--- config.mk ---
export PLATFORM = asap7
export DESIGN_NAME = demux_stream_router
export DESIGN_NICKNAME = d
export VERILOG_FILES = /design/src/rtl/demux_router_pkg.sv /design/src/rtl/sync_fifo_vr.sv /design/src/rtl/demux_stream_router.sv
export SDC_FILE = /design/constraint.sdc
export NUM_CORES = 1
export LEC_CHECK = 0
export ABC_CLOCK_PERIOD_IN_PS = 220
export BUFFER_PORTS_ARGS = -buffer_cell BUFx2_ASAP7_75t_R
export CAP_MARGIN = 20
export CORE_ASPECT_RATIO = 1.4
export CORE_MARGIN = 0.5
export CORE_UTILIZATION = 40
export CORNER = BC
export CTS_BUF_LIST = BUFx16f_ASAP7_75t_R
export CTS_CLUSTER_SIZE = 20
export DETAILED_ROUTE_END_ITERATION = 8
export SKIP_CTS_REPAIR_TIMING = 1
export SLEW_MARGIN = 20
export SYNTH_ARGS = -nofsm -noshare
export SYNTH_HDL_FRONTEND = slang
export SYNTH_SLANG_ARGS = --single-unit
--- constraint.sdc ---
# times in ps, capacitances in fF
create_clock -name clk -period 220 [get_ports clk]
set_input_delay 44 -clock clk [delete_from_list [all_inputs] [get_ports clk]]
set_output_delay 44 -clock clk [all_outputs]
set_load 2 [all_outputs]
--- src/rtl/demux_router_pkg.sv ---
// demux_router_pkg: shared constants and width helper for the demux stream router
package demux_router_pkg;
  localparam logic CH0 = 1'b0;
  localparam logic CH1 = 1'b1;
  function automatic int count_w(input int depth);
    return $clog2(depth) + 1;
  endfunction
endpackage

--- src/rtl/sync_fifo_vr.sv ---
// sync_fifo_vr: count-tracked FIFO with cleared storage and registered head
module sync_fifo_vr
  import demux_router_pkg::*;
#(
  parameter int WIDTH = 8,
  parameter int DEPTH = 4
) (
  input  logic                      clk,
  input  logic                      rst,
  input  logic                      push,
  input  logic                      pop,
  input  logic [WIDTH-1:0]          din,
  output logic [WIDTH-1:0]          dout,
  output logic [count_w(DEPTH)-1:0] count,
  output logic                      full,
  output logic                      empty
);
  localparam int AW = $clog2(DEPTH);
  localparam int CW = count_w(DEPTH);
  logic [WIDTH-1:0] mem [DEPTH];
  logic [AW-1:0] wr_ptr, rd_ptr;
  logic do_push, do_pop;
  assign full    = count == CW'(DEPTH);
  assign empty   = count == '0;
  assign do_push = push & ~full;
  assign do_pop  = pop & ~empty;
  assign dout    = mem[rd_ptr];
  // pointers wrap naturally since DEPTH is a power of two
  always_ff @(posedge clk or posedge rst) begin
    if (rst) begin
      wr_ptr <= '0;
      rd_ptr <= '0;
      count  <= '0;
      mem    <= '{default: '0};
    end else begin
      if (do_push) begin
        mem[wr_ptr] <= din;
        wr_ptr      <= wr_ptr + 1'b1;
      end
      if (do_pop) rd_ptr <= rd_ptr + 1'b1;
      count <= count + CW'(do_push) - CW'(do_pop);
    end
  end
endmodule

--- src/rtl/demux_stream_router.sv ---
// demux_stream_router: steers each accepted word into one of two flow-controlled FIFOs
module demux_stream_router
  import demux_router_pkg::*;
#(
  parameter int WIDTH = 8,
  parameter int DEPTH = 4
) (
  input  logic                      clk,
  input  logic                      rst,
  input  logic                      in_valid,
  output logic                      in_ready,
  input  logic [WIDTH-1:0]          in_data,
  input  logic                      in_sel,
  output logic                      out0_valid,
  input  logic                      out0_ready,
  output logic [WIDTH-1:0]          out0_data,
  output logic                      out1_valid,
  input  logic                      out1_ready,
  output logic [WIDTH-1:0]          out1_data,
  output logic [count_w(DEPTH)-1:0] count0,
  output logic [count_w(DEPTH)-1:0] count1
);
  logic full0, full1, empty0, empty1, xfer;
  assign in_ready   = (in_sel == CH1) ? ~full1 : ~full0;
  assign xfer       = in_valid & in_ready;
  assign out0_valid = ~empty0;
  assign out1_valid = ~empty1;
  sync_fifo_vr #(.WIDTH(WIDTH), .DEPTH(DEPTH)) u_fifo0 (
    .clk(clk), .rst(rst), .push(xfer & (in_sel == CH0)), .pop(out0_ready),
    .din(in_data), .dout(out0_data), .count(count0), .full(full0), .empty(empty0)
  );
  sync_fifo_vr #(.WIDTH(WIDTH), .DEPTH(DEPTH)) u_fifo1 (
    .clk(clk), .rst(rst), .push(xfer & (in_sel == CH1)), .pop(out1_ready),
    .din(in_data), .dout(out1_data), .count(count1), .full(full1), .empty(empty1)
  );
endmodule

==> metrics.md, run 1 <==
| Metric | Value |
|---|---|
| Area of placed instances | 71.21 sq um |
| Final Cycle Share | 101.1% |
| Fin crit period | 222.5 ps |
| Area Growth Syn to Fin | 18.63% |
| Layout Nets | 565 |
| CORE AREA | 157.2 sq um |
| Outcome | finished, violations left |
| HPWL Detailed | 908.7 um |
| Yosys warns | 1 |
| Later-pin clock latency in the skew report | 37 ps |
| Clock tree buffer depth | 2 |
| FMAX | 4495 MHz |
| IO buf count | 38 |
| Max-cap viol count | 0 |
| 1st-pass router iterations | 4 |
| First-pass GRT wire length | 2.004 mm |
| Register area share after synthesis | 46.47% |
| Initial core utilization | 40.48% |
| Post-Syn Area | 63.63 sq um |
| Most frequent cells in the layout | DFFASRHQNx1, TIEHIx1, OA21x2 |
| DIE HEIGHT | 15.92 um |
| TritonCTS Buffers | 9 |
| Element type at the critical path start | flip-flop |
| Fill cells | 853 |
| Num ports | 39 |
| Syn_area_per_cell | 0.1453 sq um |
| Leakage Power | 37.95 nW |
| GRT Util Overall | 8.455% |
| FF+latch count, synth | 78 |
| Register clock-pin slew on the reported worst setup and hold paths | 9 ps |
| Setup crit end kind | output pin |
| Max-slew violations | 0 |
| Final setup fails | 5 |
| DR iter-0 viols | 114 |
| Kind of critical path | reg2out |
| Width of the die | 11.66 um |
| Routability Congestion | 0.5305 |
| FF/Latch Area | 29.57 sq um |
| Vias in the first global route | 4028 |
| Register-to-Register Path Depth | 5 |
| Clk root buf | BUFx16f |
| Slew HR | 64.55% |
| Layout cell share with drive strength beyond 1 | 34.18% |
| Final instance area | 75.48 sq um |
| DRC | 0 |
| CP max FO | 7 |
| Number of cell rows | 55 |
| Cell accounting for the most synthesized area | DFFASRHQNx1 |
| Fin Setup TNS | -6.410 ps |
| CTS H-tree lvls | 3 |
| Drt total wl | 1.252 mm |
| Area of the multi-input gates | 28.65 sq um |
| Setup Skew | 3.044 ps |
| Final Hold Violating Endpoints | 0 |
| Vias/cell | 6.516 |
| Antenna-violating nets left | 0 |
| Average routed wire per standard cell | 1.888 um |
| Grt ovf | 0 |
| Worst Path Arrival | 178 ps |
| PnR worst setup slack | -2.476 ps |
| Failing checks | negative setup slack |
| Clk sinks | 78 |
| Post-layout util | 48.02% |
| DR vias | 4320 |
| Antenna diode count | 0 |
| Die area | 185.6 sq um |
| Post-Synthesis Cells | 438 |
| Largest net degree at the start of global routing | 30 |
| Hold WC Path Type | in2async |
| Worst Tran Pin Value | 113.4 ps |
| RSZ-0062 raised after global routing | yes |
| CTS tree | done |
| PwrDens | 47260 mW/mm^2 |
| Top post-synthesis cells by area | DFFASRHQNx1, OA21x2, NAND2x1 |
| Req. time, crit path | 176 ps |
| Number of library cell types mapped by synthesis | 30 |
| Top cell type's share of synthesized area | 46.47% |
| Max IR drop VDD | 15610 uV |
## path summary, 6_finish.rpt
path                                   startpoint           endpoint  slack [ps]
worst max-delay path            u_fifo1.rd_ptr[0]       out1_data[0]          -2
worst min-delay path                          rst   u_fifo0.count[0]          21
worst max register to register   u_fifo0.count[0]     u_fifo0.mem[1]          27
worst min register to register    u_fifo0.mem[21]    u_fifo0.mem[21]          39
max in group asynchronous                     rst     u_fifo0.mem[6]         130
min in group clk                       out1_ready  u_fifo1.rd_ptr[0]          24
## worst max-delay path, stage by stage (launching register included)
cell,delay (ps)
DFFASRHQNx1,41
BUFx6f,18
BUFx12f,15
NAND2x1,6
OA211x2,27
AO21x1,16
BUFx3,14
## through the flow
| step | setup slack [ps] | cells | total power, mW | hold slack [ps] |
|---|---|---|---|---|
| detailed placement | 27.58 | 644 | 2.879 | 38.12 |
| CTS | -12.81 | 659 | 3.494 | 22.02 |
| global route | -8.145 | 663 | 3.684 | 21.09 |
| finish | -2.476 | 663 | 3.568 | 20.80 |
| global placement | 28.35 | 644 | 2.866 | 37.79 |
| floorplan | 13.21 | 515 | 2.620 | 36.92 |
## layout make-up
type / instances / area share, %
clock buffer: 9 / 3.825
tap: 110 / 4.250
sequential: 78 / 39.17
inverter: 53 / 3.264
tie: 78 / 4.520
clock inverter: 6 / 0.5215
multi-input combinational: 274 / 37.96
timing repair buffer: 55 / 6.490
## per-layer routing
metal | vias up | global-route usage (%) | routed length, um
M1 | 1617 | - | -
M2 | 2464 | 18.32 | 455
M3 | 202 | 18.74 | 692
M4 | 37 | 1.729 | 78
M5 | 0 | 2.145 | 26
M6 | 0 | 0 | 0
M7 | - | 0 | 0
## synthesized netlist by cell type
library cell,number
AND2x2,6
AND2x4,1
AND3x1,7
AND4x1,25
AO211x2,2
AO21x1,36
AOI211x1,1
AOI21x1,25
BUFx2,13
BUFx3,10
BUFx4,1
BUFx4f,2
BUFx6f,6
DFFASRHQNx1,78
FAx1,2
INVx1,49
INVx2,3
INVx3,1
NAND2x1,47
NAND2x2,2
NOR2x1,4
OA211x2,20
OA21x2,51
OAI21x1,10
OR2x2,10
OR3x1,4
OR3x4,2
OR4x2,8
TIEHIx1,1
XNOR2x2,11
## report_power, final
| group | switching (mW) | internal, mW | total, mW |
|---|---|---|---|
| sequential | 0.201 | 0.965 | 1.17 |
| clock | 0.229 | 0.381 | 0.610 |
| combinational | 0.850 | 0.942 | 1.79 |
| total | 1.28 | 2.29 | 3.57 |
## state kept, by name (all words and copies together) (netlist names)
name            flops
u_fifo1.count       3
u_fifo0.count       3
u_fifo1.wr_ptr      2
u_fifo1.mem        32
u_fifo0.mem        32
u_fifo0.rd_ptr      2
u_fifo0.wr_ptr      2
u_fifo1.rd_ptr      2
## cells by family after synthesis
| kind of cell | after synthesis | share of synthesized area, % |
|---|---|---|
| compound gates | 145 | 24.22 |
| buf+inv | 85 | 8.524 |
| flops | 78 | 46.47 |
| other cells | 1 | 0.06874 |
| xor+xnor | 11 | 2.773 |
| fa+ha+maj | 2 | 0.6416 |
| simple gates | 116 | 17.30 |
(Power assumes the default switching activity.)
==> run 2: changes to the inputs <==
SETUP_SLACK_MARGIN = 30.0   (was not set)
==> metrics.md, run 2 (synthesis gave the netlist of run 1 again) <==
| Metric | Value |
|---|---|
| Worst Setup SP | u_fifo1.rd_ptr[0] |
| Number of cell rows | 55 |
| Clock power frac | 16.6% |
| Worst path bufs/invs | 2 |
| Fin Setup TNS | -3.704 ps |
| Clk sinks | 78 |
| FMAX | 4483 MHz |
| CP max FO | 18 |
| Drt total wl | 1.265 mm |
| Outcome | finished, violations left |
| Max stage delay on crit path | 50 ps |
| Later-pin clock latency in the skew report | 36 ps |
| Reg2Reg Capture Point | u_fifo0.count[2] |
| M4 WL | 68 um |
| Average routed wire per standard cell | 1.877 um |
| DR vias | 4366 |
| Max IR drop VDD | 14580 uV |
| Vias in the first global route | 4169 |
| Worst Tran Pin Value | 110.9 ps |
| Switching power | 1.300 mW |
| Max-slew violations | 0 |
| CORE AREA | 157.2 sq um |
| Num ports | 39 |
| CTS H-tree lvls | 3 |
| M2 Routed Length | 458 um |
| Flop-to-flop setup slack | 25 ps |
| Clock tree buffer depth | 2 |
| Routed M3 length | 706 um |
| IO buf count | 38 |
| CTS tree | done |
| Post-layout util | 48.88% |
| 1st-pass router iterations | 4 |
| Layout cell share with drive strength beyond 1 | 36.70% |
| Largest net degree at the start of global routing | 28 |
| Crit-path leading delay family | flip-flops |
| Routability Congestion | 0.5174 |
| Fin crit period | 223.1 ps |
| Worst Path Arrival | 179 ps |
| Setup crit end kind | output pin |
| DIE HEIGHT | 15.92 um |
| Leakage Power | 39.44 nW |
| Most frequent cells in the layout | DFFASRHQNx1, TIEHIx1, OA21x2 |
| Layout Nets | 577 |
| Setup Skew | 2.561 ps |
| Slowest CP cell | DFFASRHQNx1 |
| Final Cycle Share | 101.4% |
| First-pass GRT wire length | 2.027 mm |
| Hold WC Path Type | in2async |
| Worst r2r src | u_fifo0.count[0] |
| DP Worst Slack | 22.30 ps |
| Initial core utilization | 40.48% |
| Register clock-pin slew on the reported worst setup and hold paths | 9 ps |
| DRC | 0 |
| Comb power frac | 51.2% |
| TritonCTS Buffers | 9 |
| Grt ovf | 0 |
| CP Depth | 5 |
| PnR worst setup slack | -3.077 ps |
| Max-cap viol count | 0 |
| Vias/cell | 6.478 |
| Switching share of power | 35.66% |
| Crit path capture | out1_data[0] |
| Antenna-violating nets left | 0 |
| Area Growth Syn to Fin | 20.74% |
| Slew HR | 65.33% |
| RSZ-0062 raised after global routing | yes |
| Leading registers by flop count | u_fifo0.mem x32, u_fifo1.mem x32 |
| Antenna diode count | 0 |
| GRT Util Overall | 8.593% |
| PwrDens | 47450 mW/mm^2 |
| Worst path cell trace | INVx3, NAND2x1, OA21x2, AO21x1, BUFx2 |
| DR iter-0 viols | 50 |
| Final Hold Violating Endpoints | 0 |
| Register-to-Register Path Depth | 8 |
| Flop pwr share | 32.2% |
| Failing checks | negative setup slack |
| HPWL Detailed | 919.5 um |
| Width of the die | 11.66 um |
| Element type at the critical path start | flip-flop |
| Kind of critical path | reg2out |
| Fill cells | 826 |
| Internal power | 2.345 mW |
| Req. time, crit path | 176 ps |
| Final setup fails | 3 |
| Die area | 185.6 sq um |
| Clk root buf | BUFx16f |
## run 2: changes by cell type in the layout (fill, tap and decap cells not counted), moves of 2 or more
cell / delta
NAND2x2: +4
AND2x2: -2
BUFx3: +17
INVx3: +3
NAND2x1: -4
BUFx2: -6
AND2x4: +2
BUFx6f: +3
INVx4: -2
## run 2: area by class of cell
cell class / instances / area [sq um] / area share, %
well taps: 110 / 3.208 / 4.175
clock buffers: 9 / 2.887 / 3.758
inverters: 53 / 2.464 / 3.207
multi-input cells: 274 / 29.03 / 37.79
flip-flops and latches: 78 / 29.57 / 38.49
repair buffers: 67 / 5.919 / 7.705
tie cells: 78 / 3.412 / 4.441
clock inverters: 5 / 0.3353 / 0.4365
## run 2: worst min-delay path by stage
stage,slack (ps),endpoint,startpoint
after detailed placement,38,u_fifo0.mem[18],u_fifo0.mem[18]
after CTS,24,u_fifo1.count[1],rst
after global placement,38,u_fifo0.mem[18],u_fifo0.mem[18]
after global routing,26,u_fifo0.count[0],rst
final,26,u_fifo0.count[0],rst
after floorplan,37,u_fifo0.mem[16],u_fifo0.mem[16]
## run 2: per-layer routing
layer / part of all wire [%] / track usage [%] / up-vias
M4: 5.4 / 1.405 / 33
M1: - / - / 1641
M3: 56 / 19.37 / 194
M6: 0 / 0 / 0
M2: 36 / 18.03 / 2498
M5: 2.5 / 2.749 / 0
M7: 0 / 0 / -
## run 2: power groups by stage
stage	combinational [mW]	clock, mW	sequential [mW]
final	1.87	0.606	1.17
after global routing	1.95	0.629	1.19
after CTS	1.68	0.614	1.19
after detailed placement	1.68	0	1.20
after global placement	1.66	0	1.20
after floorplan	1.47	0	1.15
## run 2: per-stage QoR
stage | instances | area (sq um) | power, mW | hold WS [ps]
after floorplan | 515 | 67.11 | 2.625 | 36.92
after global placement | 643 | 71.18 | 2.856 | 37.84
after detailed placement | 643 | 71.18 | 2.874 | 38.18
after CTS | 657 | 74.40 | 3.488 | 24.13
after global routing | 674 | 76.82 | 3.769 | 25.55
final | 674 | 76.82 | 3.645 | 25.65
==> run 3: changes to the inputs <==
ABC_AREA = 1   (was not set)
SLEW_MARGIN = 15   (was 20)
==> metrics.md, run 3 <==
| Metric | Value |
|---|---|
| Outcome | finished, violations left |
| Failing checks | negative setup slack |
| Antenna diode count | 0 |
| Async set-or-reset flop fraction in the synthesized netlist | 100.0% |
| List of most frequent post-synthesis cells | DFFASRHQNx1, INVx1, AO21x1 |
| DR iter-0 viols | 102 |
| Area Growth Syn to Fin | 25.94% |
| Antenna-violating nets left | 0 |
| Fin crit period | 225.0 ps |
| Register area share after synthesis | 43.92% |
| Leading registers by flop count | u_fifo0.mem x32, u_fifo1.mem x32 |
| RSZ-0062 raised after global routing | yes |
| TritonCTS Buffers | 9 |
| Leakage Power | 42.70 nW |
| Die area | 195.6 sq um |
| Syn_area_per_cell | 0.1426 sq um |
| Top post-synthesis cells by area | DFFASRHQNx1, OAI21x1, AO21x1 |
| 1st-pass router iterations | 3 |
| Largest net degree at the start of global routing | 51 |
| Width of the die | 11.97 um |
| Post-Synthesis Cells | 472 |
| Routed M3 length | 825 um |
| Most common cell in the netlist | DFFASRHQNx1 |
| Crit-path leading delay family | buffers and inverters |
| Element type at the critical path start | flip-flop |
| Req. time, crit path | 176 ps |
| Worst Path Arrival | 181 ps |
| Worst Tran Pin Value | 98.41 ps |
| Average routed wire per standard cell | 1.897 um |
| Slowest CP cell | DFFASRHQNx1 |
| Max-slew violations | 0 |
| CORE AREA | 164.9 sq um |
| Initial core utilization | 40.82% |
| DP Worst Slack | 18.35 ps |
| Final setup fails | 10 |
| GRT Util Overall | 8.958% |
| Layout cell share with drive strength beyond 1 | 25.68% |
| Final Cycle Share | 102.3% |
| Number of library cell types mapped by synthesis | 23 |
| Most frequent cells in the layout | DFFASRHQNx1, TIEHIx1, INVx1, AO21x1, OAI21x1 |
| Clk root buf | BUFx16f |
| Register-to-Register Path Depth | 9 |
| Drt total wl | 1.402 mm |
| CP Depth | 6 |
| Most common cell on crit path | AO21x1 |
| Worst r2r src | u_fifo0.count[0] |
| Max-cap viol count | 0 |
| Max IR drop VDD | 13160 uV |
| CTS H-tree lvls | 3 |
| Setup Skew | 3.563 ps |
| Worst path bufs/invs | 3 |
| Setup crit end kind | output pin |
| DIE HEIGHT | 16.35 um |
| PwrDens | 44950 mW/mm^2 |
| Final Hold Violating Endpoints | 0 |
| Number of cell rows | 56 |
| FF+latch count, synth | 78 |
| Yosys warns | 1 |
| Vias in the first global route | 4146 |
| IO buf count | 38 |
| Post-Syn Area | 67.33 sq um |
| HPWL Detailed | 996.8 um |
| FMAX | 4444 MHz |
| CP max FO | 7 |
| Worst Setup SP | u_fifo1.rd_ptr[1] |
| Top cell type's share of synthesized area | 43.92% |
| PnR worst setup slack | -5.040 ps |
| Num ports | 39 |
| First-pass GRT wire length | 2.163 mm |
| Slew HR | 69.25% |
| Cell accounting for the most synthesized area | DFFASRHQNx1 |
| Grt ovf | 0 |
| Ys flop type | DFFASRHQNx1 |
| Hold WC Path Type | in2async |
| Tot Pwr | 3.812 mW |
| DRC | 0 |
| Reg2Reg Capture Point | u_fifo0.mem[6] |
| Clock tree buffer depth | 2 |
| Clk sinks | 78 |
| Crit path capture | out1_data[3] |
| CTS tree | done |
| Vias/cell | 6.049 |
| Routability Congestion | 0.5302 |
| DR vias | 4470 |
| M2 Routed Length | 482 um |
| Layout Nets | 638 |
| Register clock-pin slew on the reported worst setup and hold paths | 9 ps |
| Later-pin clock latency in the skew report | 38 ps |
| Worst path cell trace | INVx2, BUFx12f, AO21x1, AO21x1, OA21x2, BUFx3 |
| Max stage delay on crit path | 44 ps |
| M4 WL | 67 um |
| Flop-to-flop setup slack | 21 ps |
| Kind of critical path | reg2out |
[run 3: layout make-up]
class | count | area, sq um
fill | 868 | 80.13
multi-input combinational | 289 | 32.88
sequential | 78 | 29.57
timing repair buffer | 90 | 8.923
tie | 78 | 3.412
inverter | 75 | 3.397
tap | 112 | 3.266
clock buffer | 9 | 2.887
clock inverter | 7 | 0.4228
timing repair inverter | 1 | 0.04374
[run 3: how the worst min path moves through the flow]
stage / depth (start not counted) / endpoint / start
after floorplan: 3 / u_fifo0.mem[16] / u_fifo0.mem[16]
after global placement: 3 / u_fifo0.mem[23] / u_fifo0.mem[23]
after detailed placement: 3 / u_fifo0.mem[16] / u_fifo0.mem[16]
after CTS: 2 / u_fifo1.mem[26] / rst
after global routing: 2 / u_fifo1.mem[14] / rst
final: 2 / u_fifo1.mem[26] / rst
[run 3: cell families (layout without fill, tap and decap cells)]
group,after synthesis,after routing,share of synthesized area (%)
AO/OA/AOI/OAI,148,148,22.30
XOR/XNOR,16,16,3.811
adder cells (fa/ha/maj),2,2,0.6063
buffers and inverters,105,182,8.792
flip-flops,78,78,43.92
other,1,78,0.06496
AND/OR/NAND/NOR,122,123,20.51
[run 3: power by group]
| part | internal [mW] | total, mW | switching [mW] | leakage (nW) |
|---|---|---|---|---|
| Clock | 0.382 | 0.616 | 0.234 | 3.18 |
| Sequential | 0.914 | 1.08 | 0.169 | 8.96 |
| Combinational | 0.992 | 2.11 | 1.12 | 30.6 |
[run 3: routing by layer]
metal  up-vias  share of wire [%]  global-route usage [%]
M1        1709                  -                       -
M2        2571                 34                   19.23
M3         156                 59                   20.17
M4          34                4.8                   1.724
M5           0                2.0                   2.175
M6           0                  0                       0
M7           -                  0                       0
[run 3: metrics by stage]
stage	hold WS [ps]	TNS, ps	instance area [sq um]	util (%)	std cells
2_1_floorplan	43.58	0	71.00	-	549
3_3_place_gp	44.66	0	76.53	46.40	691
3_5_place_dp	44.97	0	76.53	46.40	691
4_1_cts	15.41	-186.2	79.84	48.41	707
5_1_grt	15.26	-92.10	84.80	51.41	739
6_report	15.52	-25.23	84.80	51.41	739
